$ cat config.mk
export PLATFORM = ihp-sg13g2
export DESIGN_NAME = multicycle_control_unit
export DESIGN_NICKNAME = d
export VERILOG_FILES = /design/src/rtl/multicycle_control_unit_pkg.sv /design/src/rtl/multicycle_control_unit_timer.sv /design/src/rtl/multicycle_control_unit.sv
export SDC_FILE = /design/constraint.sdc
export NUM_CORES = 1
export LEC_CHECK = 0
export BUFFER_PORTS_ARGS = -buffer_cell sg13g2_buf_2
export CAP_MARGIN = 20
export CORE_MARGIN = 24
export CORE_UTILIZATION = 40
export DETAILED_ROUTE_END_ITERATION = 12
export SLEW_MARGIN = 20
export SYNTH_ARGS = -nofsm -noshare
export SYNTH_HDL_FRONTEND = slang
export SYNTH_SLANG_ARGS = --single-unit
$ cat constraint.sdc
create_clock -name clk -period 1.59 [get_ports clk]
set_clock_uncertainty 0.15 [all_clocks]
set_input_delay 0.0795 -clock clk [delete_from_list [all_inputs] [get_ports clk]]
set_output_delay 0.0795 -clock clk [all_outputs]
set_load 0.03 [all_outputs]
$ cat src/rtl/multicycle_control_unit_pkg.sv
// Shared definitions for the multi-cycle CPU control path: opcodes, the
// sequencer state encoding and the datapath mux / ALU control encodings.
package multicycle_control_unit_pkg;

   // Sequencer states; the encoding is visible on the State debug port.
   typedef enum logic [2:0] {
      ST_IDLE   = 3'd0,
      ST_FETCH  = 3'd1,
      ST_DECODE = 3'd2,
      ST_EXEC   = 3'd3,
      ST_MEM    = 3'd4,
      ST_WB     = 3'd5,
      ST_BRANCH = 3'd6
   } state_e;

   // Opcodes decoded by the control unit.
   localparam logic [3:0] OP_R   = 4'b0110;
   localparam logic [3:0] OP_I   = 4'b0001;
   localparam logic [3:0] OP_LS  = 4'b0010;
   localparam logic [3:0] OP_SS  = 4'b0011;
   localparam logic [3:0] OP_BEQ = 4'b0100;

   // ALU operation select.
   localparam logic [1:0] ALUOP_ADD   = 2'b00;
   localparam logic [1:0] ALUOP_SUB   = 2'b01;
   localparam logic [1:0] ALUOP_FUNCT = 2'b10;

   // ALU B-operand select.
   localparam logic [1:0] SRCB_RT   = 2'b00;
   localparam logic [1:0] SRCB_ONE  = 2'b01;
   localparam logic [1:0] SRCB_IMM  = 2'b10;
   localparam logic [1:0] SRCB_BOFF = 2'b11;

   // PC source select.
   localparam logic [1:0] PCSRC_ALU    = 2'b00;
   localparam logic [1:0] PCSRC_ALUOUT = 2'b01;

endpackage

$ cat src/rtl/multicycle_control_unit_timer.sv
// Memory wait timer: counts consecutive not-ready cycles of a memory access
// and flags a timeout when the count reaches TIMEOUT_CYCLES with the memory
// still not ready. TIMEOUT_CYCLES = 0 disables the timeout.
module mem_wait_timer #(
   parameter int TIMEOUT_CYCLES = 255
) (
   input  logic clk,
   input  logic rst_n,
   input  logic wait_i,     // an access is outstanding this cycle
   input  logic ready_i,    // memory completes the access this cycle
   input  logic clear_i,    // owner is changing state
   output logic timeout_o   // one-cycle timeout pulse
);

   localparam int CNT_W = (TIMEOUT_CYCLES > 0) ? $clog2(TIMEOUT_CYCLES + 1) : 1;
   localparam logic [CNT_W-1:0] LIMIT = CNT_W'(TIMEOUT_CYCLES);

   logic [CNT_W-1:0] count_q, count_d;

   // Next count: clear on completion, idle or state change; else saturating increment.
   always_comb begin
      count_d = count_q;
      if (clear_i || !wait_i || ready_i) begin
         count_d = '0;
      end else if (count_q != '1) begin
         count_d = count_q + CNT_W'(1);
      end
   end

   // Counter register.
   always_ff @(posedge clk or negedge rst_n) begin
      if (!rst_n) begin
         count_q <= '0;
      end else begin
         // NOTE: state registers use non-blocking assignments so every flop
         // samples pre-edge values, independent of block evaluation order.
         count_q <= count_d;
      end
   end

   assign timeout_o = (TIMEOUT_CYCLES != 0) && wait_i && !ready_i && (count_q == LIMIT);

endmodule

$ cat src/rtl/multicycle_control_unit.sv
// Multi-cycle control unit: sequences each instruction through
// FETCH/DECODE/EXEC/MEM/WB (or BRANCH) over a shared datapath with a single
// memory port, handling memory wait states, illegal opcodes and bus timeouts.
module multicycle_control_unit
   import multicycle_control_unit_pkg::*;
#(
   parameter int OPCODE_W       = 4,
   parameter int ALUOP_W        = 2,
   parameter int TIMEOUT_CYCLES = 255
) (
   input  logic                clk,
   input  logic                rst_n,
   input  logic                Enable,
   input  logic [OPCODE_W-1:0] OPCODE,
   input  logic                MemReady,
   output logic                IorD,
   output logic                MemRead,
   output logic                MemWrite,
   output logic                IRWrite,
   output logic                PCWrite,
   output logic                PCWriteCond,
   output logic [1:0]          PCSource,
   output logic                ALUSrcA,
   output logic [1:0]          ALUSrcB,
   output logic [ALUOP_W-1:0]  ALUOp,
   output logic                RegDst,
   output logic                MemToReg,
   output logic                RegWrite,
   output logic                Illegal,
   output logic                BusError,
   output logic                InstrDone,
   output logic [2:0]          State
);

   state_e              state_q, state_d;
   logic [OPCODE_W-1:0] opcode_q;
   logic                timeout;
   logic                mem_wait;
   logic [1:0]          alu_op;

   // Opcode is captured in DECODE; later states steer from the captured copy.
   always_ff @(posedge clk or negedge rst_n) begin
      if (!rst_n) begin
         state_q  <= ST_IDLE;
         opcode_q <= '0;
      end else begin
         state_q <= state_d;
         if (state_q == ST_DECODE) begin
            opcode_q <= OPCODE;
         end
      end
   end

   // Next-state and control-output decode from the registered state.
   always_comb begin
      // NOTE: every signal gets a default first so no path through the case
      // leaves one unassigned, which would otherwise infer a latch.
      state_d     = state_q;
      IorD        = 1'b0;
      MemRead     = 1'b0;
      MemWrite    = 1'b0;
      IRWrite     = 1'b0;
      PCWrite     = 1'b0;
      PCWriteCond = 1'b0;
      PCSource    = PCSRC_ALU;
      ALUSrcA     = 1'b0;
      ALUSrcB     = SRCB_RT;
      alu_op      = ALUOP_ADD;
      RegDst      = 1'b0;
      MemToReg    = 1'b0;
      RegWrite    = 1'b0;
      Illegal     = 1'b0;
      BusError    = 1'b0;
      InstrDone   = 1'b0;

      unique case (state_q)
         ST_IDLE: begin
            if (Enable) state_d = ST_FETCH;
         end

         ST_FETCH: begin
            MemRead = 1'b1;
            ALUSrcB = SRCB_ONE;
            if (MemReady) begin
               IRWrite = 1'b1;
               PCWrite = 1'b1;
               state_d = ST_DECODE;
            end else if (timeout) begin
               MemRead  = 1'b0;
               BusError = 1'b1;
               state_d  = ST_IDLE;
            end
         end

         ST_DECODE: begin
            ALUSrcB = SRCB_BOFF;
            if (OPCODE == OPCODE_W'(OP_R) || OPCODE == OPCODE_W'(OP_I) ||
                OPCODE == OPCODE_W'(OP_LS) || OPCODE == OPCODE_W'(OP_SS)) begin
               state_d = ST_EXEC;
            end else if (OPCODE == OPCODE_W'(OP_BEQ)) begin
               state_d = ST_BRANCH;
            end else begin
               // PC already advanced in FETCH, so just move on.
               Illegal = 1'b1;
               state_d = Enable ? ST_FETCH : ST_IDLE;
            end
         end

         ST_EXEC: begin
            ALUSrcA = 1'b1;
            if (opcode_q == OPCODE_W'(OP_R)) begin
               ALUSrcB = SRCB_RT;
               alu_op  = ALUOP_FUNCT;
               state_d = ST_WB;
            end else if (opcode_q == OPCODE_W'(OP_I)) begin
               ALUSrcB = SRCB_IMM;
               state_d = ST_WB;
            end else begin
               ALUSrcB = SRCB_IMM;
               state_d = ST_MEM;
            end
         end

         ST_MEM: begin
            IorD = 1'b1;
            if (opcode_q == OPCODE_W'(OP_LS)) MemRead  = 1'b1;
            else                              MemWrite = 1'b1;
            if (MemReady) begin
               if (opcode_q == OPCODE_W'(OP_LS)) begin
                  state_d = ST_WB;
               end else begin
                  InstrDone = 1'b1;
                  state_d   = Enable ? ST_FETCH : ST_IDLE;
               end
            end else if (timeout) begin
               MemRead  = 1'b0;
               MemWrite = 1'b0;
               BusError = 1'b1;
               state_d  = ST_IDLE;
            end
         end

         ST_WB: begin
            RegWrite  = 1'b1;
            RegDst    = (opcode_q == OPCODE_W'(OP_R));
            MemToReg  = (opcode_q == OPCODE_W'(OP_LS));
            InstrDone = 1'b1;
            state_d   = Enable ? ST_FETCH : ST_IDLE;
         end

         ST_BRANCH: begin
            ALUSrcA     = 1'b1;
            ALUSrcB     = SRCB_RT;
            alu_op      = ALUOP_SUB;
            PCWriteCond = 1'b1;
            PCSource    = PCSRC_ALUOUT;
            InstrDone   = 1'b1;
            state_d     = Enable ? ST_FETCH : ST_IDLE;
         end

         default: state_d = ST_IDLE;
      endcase
   end

   assign mem_wait = (state_q == ST_FETCH) || (state_q == ST_MEM);
   assign ALUOp    = ALUOP_W'(alu_op);
   assign State    = state_q;

   mem_wait_timer #(
      .TIMEOUT_CYCLES(TIMEOUT_CYCLES)
   ) u_timer (
      .clk      (clk),
      .rst_n    (rst_n),
      .wait_i   (mem_wait),
      .ready_i  (MemReady),
      .clear_i  (state_d != state_q),
      .timeout_o(timeout)
   );

endmodule
# ---- Word-level counts from Yosys, hierarchy flattened
# Cells that the tools add are included.
dict set report totals {
  ff_bits 15
  out_inout_bits 22
}
dict set report classes {
  reduce_logical 15
  eq_ne 17
  n_mux 44
  n_addsub 1
}
# operator n
set ops {}
lappend ops {{$mux W1} 28}
lappend ops {{$mux W3} 7}
lappend ops {{$pmux W3 S6} 1}
lappend ops {{$mux W8} 2}
lappend ops {{$eq A4 B2 Y1 const B} 3}
lappend ops {{$eq A4 B3 Y1 const B} 3}
lappend ops {{$eq A3 B3 Y1 const B} 3}
lappend ops {{$add A8 B1 Y8 const B} 1}
lappend ops {{$eq A4 B1 Y1 const B} 2}
lappend ops {{$eq A8 B8 Y1 const B} 1}
lappend ops {{$ne A8 B8 Y1 const B} 1}
lappend ops {{$eq A3 B2 Y1 const B} 2}
lappend ops {{$logic_or A1 B1 Y1} 6}
lappend ops {{$pmux W2 S3} 1}
lappend ops {{$reduce_or A2 Y1} 3}
lappend ops {{$mux W2} 2}
lappend ops {{$pmux W1 S2} 2}
lappend ops {{$pmux W2 S2} 1}
lappend ops {{$eq A3 B1 Y1 const B} 1}
lappend ops {{$logic_not A3 Y1} 1}
lappend ops {{$ne A3 B3 Y1} 1}
lappend ops {{$logic_and A1 B1 Y1} 2}
lappend ops {{$logic_not A1 Y1} 2}
lappend ops {{$reduce_bool A2 Y1} 1}

# ---- Longest topological paths before layout
# Gate-level depths: netlist of the first run.
dict set report logic_depth {
  word_depth 11
  ltp_mapped 7
}

# ---- Hierarchy
# A second synthesis of the first run with hierarchy kept.
dict set report unflattened {
  hier_cells 138
  hier_area_um2 1981.3
}
# mod cells_per_inst area_per_inst_um2 seq_area_each_um2 n_inst
set by_module_without_submodules {}
lappend by_module_without_submodules {multicycle_control_unit 96 1235.6 342.9 1}
lappend by_module_without_submodules {mem_wait_timer 42 745.7 391.9 1}

# ---- Least setup slack after synthesis of the first run
# Ideal clock, no wire load.
dict set report synth_timing {
  path_kind {register -> register}
  from {register state_q[2], in the netlist State[2]}
  to {register state_q[0], in the netlist State[0]}
  required_time_ps 1319
  stages_incl_launch_ff 8
  path_slack_ps 122
  path_buffers 2
  arrival_ps 1197
  path_cell_list {dfrbpq_1 buf_4 xnor2_1 or3_1 buf_4 nor3_2 nor3_1 or3_1}
}
dict set report synth_between {
  elab_chain_len 7
  elab_cells_between_ends 15
  classes_between {eq/ne: 6; mux: 4; reduce/logical: 5}
}
# element line_no
set synth_lines {}
lappend synth_lines {{start, declared} multicycle_control_unit.sv:35} ;# state_e state_q, state_d;
lappend synth_lines {{start signal, assigned} multicycle_control_unit.sv:47} ;# state_q <= state_d;
lappend synth_lines {{$eq A3 B1 Y1 or $eq A3 B3 Y1 (tied branches)} {multicycle_control_unit.sv:76, multicycle_control_unit.sv:165}}
lappend synth_lines {{$logic_or A1 B1 Y1} multicycle_control_unit.sv:165} ;# assign mem_wait = (state_q == ST_FETCH) || (state_q == ST_MEM);
lappend synth_lines {{$logic_and A1 B1 Y1 (2 in series)} multicycle_control_unit_timer.sv:41} ;# assign timeout_o = (TIMEOUT_CYCLES != 0) && wait_i && !ready_i && (count_q == LIMIT);
lappend synth_lines {{$mux W3} {multicycle_control_unit.sv:88, multicycle_control_unit.sv:135}}
lappend synth_lines {{$mux W3, on equally long branches} {multicycle_control_unit.sv:84, multicycle_control_unit.sv:128}}
lappend synth_lines {{$pmux W3 S6 (*)} multicycle_control_unit.sv:76} ;# unique case (state_q)
lappend synth_lines {{named net state_d[0]} multicycle_control_unit.sv:35}
# The timed path passes the listed nets; every way through them passes the cells marked *.
# A chain may end at the register's enable or synchronous reset.

# ---- Worst setup path in the final report of the first run
dict set report layout_timing {
  from {register state_q[2], in the netlist State[2]}
  to {output MemWrite}
}
dict set report layout_between {
  elab_chain_len 7
  elab_cells_between_ends 8
  classes_between {eq/ne: 2; mux: 3; reduce/logical: 3}
}
# element line_no
set layout_lines {}
lappend layout_lines {{$eq A3 B1 Y1 or $eq A3 B3 Y1 (tied branches)} {multicycle_control_unit.sv:165, multicycle_control_unit.sv:76}}
lappend layout_lines {{$logic_or A1 B1 Y1} multicycle_control_unit.sv:165}
lappend layout_lines {{$logic_and A1 B1 Y1 (2 in series)} multicycle_control_unit_timer.sv:41}
lappend layout_lines {{$mux W1} multicycle_control_unit.sv:135} ;# end else if (timeout) begin
lappend layout_lines {{$mux W1} multicycle_control_unit.sv:128} ;# if (MemReady) begin
lappend layout_lines {{$mux W1 (*)} multicycle_control_unit.sv:76}
lappend layout_lines {{end, declared} multicycle_control_unit.sv:18} ;# output logic MemWrite,
# Mark *: on every way between the ends. The rest lies on a longest branch, timed or not.

==> results.txt, run 1 <==
Routed WL - 3560 um
CP arrival - 1.21 ns
Leak - 125 nW
RSZ-0062 raised after global routing - no
# diodes - 0
CTS H-Tree Depth - 2
r2r setup slk - 0.30 ns
top cell type's share of synthesized area - 43.0%
dpl ws - 0.289 ns
power share of the clock group - 10.0%
crit-path max FO - 7
Slew headroom - 87.2%
sw frac - 35.0%
Via density - 5.58
clock-pin slew on the worst setup and hold paths - 0.05 ns
multi-input logic area - 867 um2
GP Congestion - 0.487
final period utilization - 90.3%
register area share after synthesis - 43.0%
CP Class - flip-flop to output port
IO Pins - 30
Max IR drop VDD - 6720 uV
postcts setup bufs - 0
Tapcell Cnt - 0
crit path from - State[2]
FMAX - 697 MHz
port bufs - 28
Worst Setup EP - MemWrite
flops & latches, synth - 15
CTS tree - done
status - completed
r2r worst-path depth - 5
Worst R2R Start - u_timer.count_q[0]
class of the worst hold path - input pin to flip-flop
Power Density - 724 nW/um2
initial antenna violation count - 0
commonest register cell after synthesis - dfrbpq_1
Avg Cell Area, Syn - 15.1 um2
top-count cell post-synth - dfrbpq_1
largest net degree at the start of global routing - 9
Die Area - 12900 um2
DRC Markers - 0
Area contributors post-synth - dfrbpq_1 43%, nor2_1 5.9%, mux2_1 5.3%
endpoints failing hold - 0
setup_tns - 0 ns
maxcap violations - 0
post-layout power - 1.52 mW
GR Util All Layers - 4.04%
synthesis-to-finish area growth - 22.5%
WL/cell - 23.4 um
cell taking the most area after synthesis - dfrbpq_1
critical path endpoint category - output port
design area - 2100 um2
clock tree buffer depth - 2
DR pass1 iterations - 3
critical path cell sequence - buf_1, nor2b_2, nand2b_1, nor3_1, buf_2
Post-synth top cells - 15 x dfrbpq_1, 14 x nor2_1, 8 x and2_1
fin worst setup slack - 0.155 ns
hold wc startpoint - Enable
Int Pwr - 0.985 mW
sequential power share - 46.9%
share of layout cells above drive strength 1 - 23.7%
Skew-Pair Late Insertion Delay - 0.18 ns
crit path time final - 1.44 ns
grt ovf - 0
library cells used by synthesis - 27
detailed router's first-iteration violation count - 44
cell count after synthesis - 113
Die H - 113 um
Critical R2R Capture - State[0]
Max Slew Vio Count - 0
Metal3 routed wirelength - 1640 um
row count - 16
CTS Buf Count - 5
final setup violation count - 0
P_sw - 0.531 mW
Syn Nets - 121
Sequential Area - 735 um2
post-route Metal2 wirelength - 1890 um
yosys warns - 1
fillers - 236
Root Buffer - buf_2
Initial Utilization - 43.3%
core area - 3950 um2
Crit path required time - 1.36 ns
Gate power share - 43.1%
HPWL after detailed placement - 2870 um
first-pass GRT wire length - 5490 um
worst-margin pin slew - 0.321 ns
largest stage delay on the critical path - 0.24 ns
Die Wd - 113 um
Placed Area - 1940 um2
CP Launch Type - flip-flop
Slowest-stage cell, CP - dfrbpq_1
Metal4 WL - 28 um
Final nets - 161
Syn Std Cell Area - 1710 um2
CTS Sinks - 15
max-fanout violation count - 0
vias in the first global route - 893
Routed Antenna Nets - 0
routed vias - 848
repair_timing:
| action | CTS | global route |
|---|---|---|
| hold endpoints to repair | 7 | 0 |
| hold buffers | 6 | 0 |
| resized for setup | 0 | 1 |
| setup endpoints to repair | 0 | 2 |
flip-flops by register name, indices dropped and copies added, names as in the netlist:
register / flops
u_timer.count_q: 8
opcode_q: 4
State: 3
cell type report:
cell class,instances,share of cell area [%]
timing repair buffer,41,19.2
sequential,15,35.1
inverter,6,1.56
clock buffer,5,2.16
clock inverter,1,0.260
multi-input combinational,83,41.4
tie,1,0.346
cell usage in the layout, fill, tap and decap left out, types with 3 or more instances in the layout:
master,count
buf_2,33
dfrbpq_1,15
nor2_1,14
and2_1,8
inv_1,7
buf_1,7
nor2b_1,6
nor3_1,6
a21oi_1,6
dlygate4sd3_1,6
xnor2_1,5
nand2b_1,5
mux2_1,5
o21ai_1,4
xor2_1,4
a22oi_1,3
logic make-up (layout without fill, tap and decap cells):
group                  after synthesis  in the layout  synth area share, %
flip-flops                          15             15                 43.0
multiplexers                         5              5                 5.30
AO/OA/AOI/OAI                       14             14                 7.95
buffers and inverters               14             53                 6.15
XOR/XNOR                             9              9                 7.64
other                                1              1                0.424
AND/OR/NAND/NOR                     55             55                 29.6
worst max-delay path: cells and delay by family (launching register included):
family	cells	cell delay, ns
and+or+nand+nor	3	0.46
DFF	1	0.24
buffers and inverters	2	0.31
through the flow:
stage	instances	hold WS, ns	utilization [%]
global route	152	0.0783	53.1
CTS	152	0.0760	53.0
detailed placement	140	0.124	49.2
global placement	140	0.124	49.2
floorplan	113	0.0265	-
finish	152	0.0853	53.1
worst min path at each step:
stage	to	slack, ns	depth (start not counted)
6_report	State[0]	0.09	4
5_1_grt	State[0]	0.08	4
4_1_cts	State[0]	0.08	4
3_5_place_dp	opcode_q[2]	0.12	1
3_3_place_gp	opcode_q[2]	0.12	1
2_1_floorplan	State[0]	0.03	0
power groups by stage:
stage	Clock (mW)	Combinational, mW	Sequential, mW
final	0.152	0.654	0.711
after global routing	0.174	0.713	0.723
after CTS	0.157	0.657	0.708
after detailed placement	0	0.644	0.716
after global placement	0	0.646	0.716
after floorplan	0	0.451	0.722
per-layer routing:
metal,track usage (%),vias up,part of all wire [%]
Metal5,0,-,0
Metal4,0,0,0.79
Metal3,6.80,6,46
Metal2,9.70,382,53
Metal1,-,460,-
Power figures use the tool's default switching activity.
==> run 2: changes to the inputs <==
--- a/config.mk
+++ b/config.mk
@@ -5,7 +5,7 @@
 export SDC_FILE = /design/constraint.sdc
 export NUM_CORES = 1
 export LEC_CHECK = 0
-export BUFFER_PORTS_ARGS = -buffer_cell sg13g2_buf_2
+export BUFFER_PORTS_ARGS = -buffer_cell sg13g2_buf_1
 export CAP_MARGIN = 20
 export CORE_MARGIN = 24
 export CORE_UTILIZATION = 40
==> run 2 against run 1 <==
Net effect: flip-flop and latch count did not move; via count up 2.5%; final area shrank 2.3%; first-iteration DRC count fell by 23%; clock power barely moved; critical path type unchanged; largest cell class unchanged.
==> results.txt, run 2 (synthesis gave the netlist of run 1 again) <==
RSZ-0062 raised after global routing - no
critical path endpoint category - output port
Critical R2R Capture - State[0]
Routed WL - 3670 um (+3.0%)
DR pass1 iterations - 4 (+1)
Root Buffer - buf_2
share of layout cells above drive strength 1 - 4.55% (-19 points)
Tapcell Cnt - 0 (unchanged)
port bufs - 28 (unchanged)
most common cell after layout, fill and taps aside - buf_1
Max Slew Vio Count - 0 (unchanged)
crit-path max FO - 5 (-2)
initial antenna violation count - 0 (unchanged)
fillers - 243 (+3.0%)
Skew-Pair Late Insertion Delay - 0.19 ns (about the same)
CTS tree - done
Max IR drop VDD - 4000 uV (-40%)
power share of the clock group - 10.4% (+0.4 points)
class of the worst hold path - input pin to asynchronous set/reset pin
FMAX - 694 MHz (-0.44%)
grt ovf - 0 (unchanged)
sequential power share - 47.6% (+0.7 points)
max-fanout violation count - 0 (unchanged)
CTS H-Tree Depth - 2 (unchanged)
final setup violation count - 0 (unchanged)
multi-input logic area - 864 um2 (-0.42%)
GP Congestion - 0.487 (about the same)
synthesis-to-finish area growth - 19.6%
GR Util All Layers - 4.10% (+0.057 points)
Int Pwr - 0.955 mW (-3.1%)
Die H - 113 um (unchanged)
P_sw - 0.536 mW (+0.81%)
CP arrival - 1.21 ns (about the same)
worst-margin pin slew - 0.196 ns (-0.125 ns)
largest net degree at the start of global routing - 9 (unchanged)
Gate power share - 42.0% (-1.1 points)
Sequential Area - 735 um2 (unchanged)
detailed router's first-iteration violation count - 34 (-23%)
crit path time final - 1.44 ns (+0.00635 ns)
Power Density - 728 nW/um2 (+0.60%)
Initial Utilization - 43.3% (unchanged)
sw frac - 35.9% (+0.91 points)
first-pass GRT wire length - 5540 um (+1.1%)
CTS Buf Count - 5 (unchanged)
Routed Antenna Nets - 0 (unchanged)
endpoints failing hold - 0 (unchanged)
Worst R2R Start - u_timer.count_q[0]
IO Pins - 30 (unchanged)
r2r worst-path depth - 6 (+1)
Leak - 124 nW (-0.67%)
CP Launch Type - flip-flop
Die Wd - 113 um (unchanged)
hold_ws - 0.0366 ns (-0.0486 ns)
# diodes - 0 (unchanged)
vias in the first global route - 905 (+1.3%)
CP Class - flip-flop to output port
Via density - 5.64 (+1.1%)
core area - 3950 um2 (unchanged)
Crit path required time - 1.36 ns (about the same)
HPWL after detailed placement - 2920 um (+1.9%)
crit path from - u_timer.count_q[0]
Slew headroom - 92.2% (+5.0 points)
setup_tns - 0 ns (unchanged)
CTS Sinks - 15 (unchanged)
status - completed
Largest register FFs - 8 (unchanged)
r2r setup slk - 0.24 ns (-0.06 ns)
register name with the most flops - u_timer.count_q
final period utilization - 90.7% (+0.40 points)
clock-pin slew on the worst setup and hold paths - 0.06 ns (about the same)
Die Area - 12900 um2 (unchanged)
Final nets - 163 (+1.2%)
WL/cell - 23.8 um (+1.6%)
clock tree buffer depth - 2 (unchanged)
most frequent cells in the layout - 38 x buf_1, 15 x dfrbpq_1, 14 x nor2_1
Worst Setup EP - MemRead
row count - 16 (unchanged)
routed vias - 869 (+2.5%)
DRC Markers - 0 (unchanged)
maxcap violations - 0 (unchanged)
## run 2: changes by cell type in the layout (fill, tap and decap cells not counted), sizes merged
cell / before / now
buf: 40 / 43
dlygate4sd3: 6 / 5
## run 2: layout make-up
cell class                 instances  area share [%]
inverter                           6            1.60
clock buffer                       5            2.22
clock inverter                     1           0.266
sequential                        15            35.9
multi-input combinational         83            42.2
timing repair buffer              43            17.5
tie                                1           0.355
## run 2: power by group through the flow
stage	Combinational, mW	Clock [mW]	Sequential [mW]
floorplan	0.451	0	0.722
CTS	0.630	0.158	0.711
global placement	0.612	0	0.716
global route	0.685	0.179	0.723
detailed placement	0.619	0	0.719
finish	0.626	0.155	0.709
## run 2: what timing repair did
| action | CTS | global route |
|---|---|---|
| setup buffers | 0 | 2 |
| hold buffers | 5 | 0 |
| hold endpoints to repair | 5 | 0 |
| setup endpoints to repair | 0 | 3 |
| gates resized for setup | 0 | 0 |
## run 2: per-layer routing
metal   vias to the layer above  GRT usage, %  part of all wire (%)  routed length, um
Metal1                      467             -                     -                  -
Metal2                      384          10.4                    55               2030
Metal3                       18          6.49                    43               1580
Metal4                        0             0                   1.6                 58
Metal5                        -             0                     0                  0
## run 2: worst max-delay path: stages (launching register included)
cell	delay [ns]
dfrbpq_1	0.24
and4_2	0.23
nand4_1	0.14
nor3_2	0.17
nor3_1	0.09
buf_1	0.16
## run 2: worst min-delay path by stage
stage | start | end | slack (ns) | cells past startpoint
CTS | rst_n | opcode_q[3] | 0.04 | 1
global route | rst_n | opcode_q[3] | 0.05 | 1
detailed placement | OPCODE[1] | opcode_q[1] | 0.13 | 2
global placement | OPCODE[1] | opcode_q[1] | 0.13 | 2
floorplan | rst_n | State[0] | 0.03 | 0
finish | rst_n | opcode_q[3] | 0.04 | 1
## run 2: stage by stage
stage / utilization, % / total power [mW] / instances / setup slack (ns) / cell area [um2]
after floorplan: - / 1.17 / 113 / 0.122 / 1710
after global placement: 48.1 / 1.33 / 141 / 0.307 / 1900
after detailed placement: 48.1 / 1.34 / 141 / 0.253 / 1900
after CTS: 51.5 / 1.50 / 152 / 0.0756 / 2030
after global routing: 51.8 / 1.59 / 154 / 0.0449 / 2050
final: 51.8 / 1.49 / 154 / 0.149 / 2050
==> run 3: changes to the inputs <==
==> constraint.sdc (replaced) <==
create_clock -name clk -period 1.59 [get_ports clk]
set_clock_uncertainty 0.15 [all_clocks]
set_input_delay 0.159 -clock clk [delete_from_list [all_inputs] [get_ports clk]]
set_output_delay 0.159 -clock clk [all_outputs]
set_load 0.03 [all_outputs]
==> run 3 against run 2 <==
Net effect: setup slack got worse by 0.047 ns; sequential power about the same; wire length decreased by 2.5%; global-route usage decreased by 0.16 points; die area unchanged; via count decreased by 3.3%; critical path type unchanged.
==> results.txt, run 3 (synthesis gave the netlist of run 1 again) <==
clock tree buffer depth - 2 (unchanged)
Largest register FFs - 8 (unchanged)
Int Pwr - 0.967 mW (+1.3%)
Metal3 routed wirelength - 1600 um (+1.0%)
worst-margin pin slew - 0.290 ns (+0.0937 ns)
r2r setup slk - 0.19 ns (-0.05 ns)
clock-pin slew on the worst setup and hold paths - 0.05 ns (about the same)
CTS Sinks - 15 (unchanged)
post-layout power - 1.49 mW (+0.30%)
Die Area - 12900 um2 (unchanged)
Slowest-stage cell, CP - nor3_2
share of layout cells above drive strength 1 - 10.1% (+5.6 points)
critical path cell sequence - and4_2, nand4_1, nor3_2, nor3_2, buf_4
Worst R2R Start - u_timer.count_q[2]
CP Launch Type - flip-flop
Root Buffer - buf_2
maxcap violations - 0 (unchanged)
Max Slew Vio Count - 0 (unchanged)
DRC Markers - 0 (unchanged)
HPWL after detailed placement - 2800 um (-4.4%)
initial antenna violation count - 0 (unchanged)
critical path endpoint category - output port
status - completed
GR Util All Layers - 3.94% (-0.16 points)
most common cell after layout, fill and taps aside - buf_1
routed vias - 840 (-3.3%)
max-fanout violation count - 0 (unchanged)
Critical R2R Capture - State[0]
detailed router's first-iteration violation count - 42 (+24%)
final setup violation count - 0 (unchanged)
Final nets - 157 (-3.7%)
CP arrival - 1.18 ns (-0.03 ns)
IO Pins - 30 (unchanged)
FMAX - 672 MHz (-3.1%)
Worst Setup EP - MemRead
synthesis-to-finish area growth - 16.5%
CTS Buf Count - 5 (unchanged)
CP Class - flip-flop to output port
register name with the most flops - u_timer.count_q
crit-path max FO - 4 (-1)
vias in the first global route - 906 (+0.11%)
most used cell, CP - nor3_2
CTS H-Tree Depth - 2 (unchanged)
crit path time final - 1.49 ns (+0.0467 ns)
endpoints failing hold - 0 (unchanged)
Initial Utilization - 43.3% (unchanged)
core area - 3950 um2 (unchanged)
row count - 16 (unchanged)
DR pass1 iterations - 4 (unchanged)
Slew headroom - 88.4% (-3.7 points)
Metal4 WL - 64 um (+10%)
Placed Area - 1890 um2 (-0.38%)
class of the worst hold path - input pin to flip-flop
grt ovf - 0 (unchanged)
Die H - 113 um (unchanged)
Tapcell Cnt - 0 (unchanged)
Routed WL - 3580 um (-2.5%)
# diodes - 0 (unchanged)
sequential power share - 47.5% (about the same)
P_sw - 0.527 mW (-1.6%)
Highest Signal Layer - Metal4
Via density - 5.68 (+0.58%)
crit path from - u_timer.count_q[2]
final period utilization - 93.6% (+2.9 points)
Skew-Pair Late Insertion Delay - 0.19 ns (about the same)
CTS tree - done
hold-fix buffers at CTS - 0 (-5)
fillers - 246 (+1.2%)
WL/cell - 24.2 um (+1.4%)
Die Wd - 113 um (unchanged)
Crit path required time - 1.28 ns (-0.08 ns)
r2r worst-path depth - 6 (unchanged)
design area - 1990 um2 (-2.6%)
largest stage delay on the critical path - 0.22 ns (-0.02 ns)
power share of the clock group - 10.2% (-0.2 points)
most frequent cells in the layout - 34 x buf_1, 14 x nor2_1, 12 x dfrbpq_1
largest net degree at the start of global routing - 9 (unchanged)
sw frac - 35.3% (-0.67 points)
port bufs - 28 (unchanged)
Power Density - 750 nW/um2 (+2.9%)
Leak - 128 nW (+2.6%)
GP Congestion - 0.486 (-0.21%)
Max IR drop VDD - 4210 uV (+5.1%)
Routed Antenna Nets - 0 (unchanged)
Gate power share - 42.3% (+0.3 points)
first-pass GRT wire length - 5340 um (-3.8%)
post-route Metal2 wirelength - 1910 um (-5.6%)
[run 3: metal layers]
metal | up-vias | track usage [%]
Metal2 | 371 | 9.74
Metal5 | - | 0
Metal4 | 0 | 0.112
Metal3 | 17 | 6.32
Metal1 | 452 | -
[run 3: timing repair]
item | CTS | global route
pin swaps | 1 | 3
endpoints found under the setup margin | 2 | 3
resized for setup | 0 | 10
hold endpoints to repair | 0 | 0
setup buffers | 1 | 1
[run 3: per-stage QoR]
stage               utilization (%)  cells  hold WS, ns  setup WS [ns]   TNS, ns
detailed placement             47.9    140        0.160          0.198         0
finish                         50.5    148      0.00831          0.102         0
CTS                            49.4    147      0.00940         0.0320         0
global placement               47.9    140        0.144          0.247         0
floorplan                         -    113        0.106          0.100         0
global route                   50.5    148      0.00452       -0.00455  -0.00455
[run 3: worst min path at each step]
| stage | startpoint | cells after the start | endpoint |
|---|---|---|---|
| floorplan | rst_n | 0 | State[0] |
| global placement | u_timer.count_q[0] | 1 | u_timer.count_q[0] |
| detailed placement | u_timer.count_q[0] | 1 | u_timer.count_q[0] |
| CTS | OPCODE[1] | 2 | opcode_q[1] |
| global route | OPCODE[1] | 2 | opcode_q[1] |
| finish | OPCODE[1] | 2 | opcode_q[1] |
[run 3: final cells by class]
class / instances / area, um2 / area share, %
clock buffer: 5 / 45.4 / 2.27
clock inverter: 1 / 5.44 / 0.273
inverter: 6 / 32.7 / 1.64
multi-input combinational: 83 / 878 / 44.0
sequential: 15 / 740 / 37.1
tie: 1 / 7.26 / 0.364
timing repair buffer: 37 / 285 / 14.3
[run 3: power by group through the flow]
| stage | logic (mW) | registers (mW) | clock network (mW) |
|---|---|---|---|
| 3_3_place_gp | 0.605 | 0.717 | 0 |
| 4_1_cts | 0.609 | 0.712 | 0.155 |
| 5_1_grt | 0.698 | 0.722 | 0.171 |
| 6_report | 0.632 | 0.710 | 0.152 |
| 2_1_floorplan | 0.451 | 0.722 | 0 |
| 3_5_place_dp | 0.605 | 0.720 | 0 |
[run 3: critical path, delay by kind of cell, from the launching register on]
family | cells | cell delay [ns]
AND/OR/NAND/NOR | 4 | 0.69
flip-flops | 1 | 0.20
buffers and inverters | 1 | 0.10
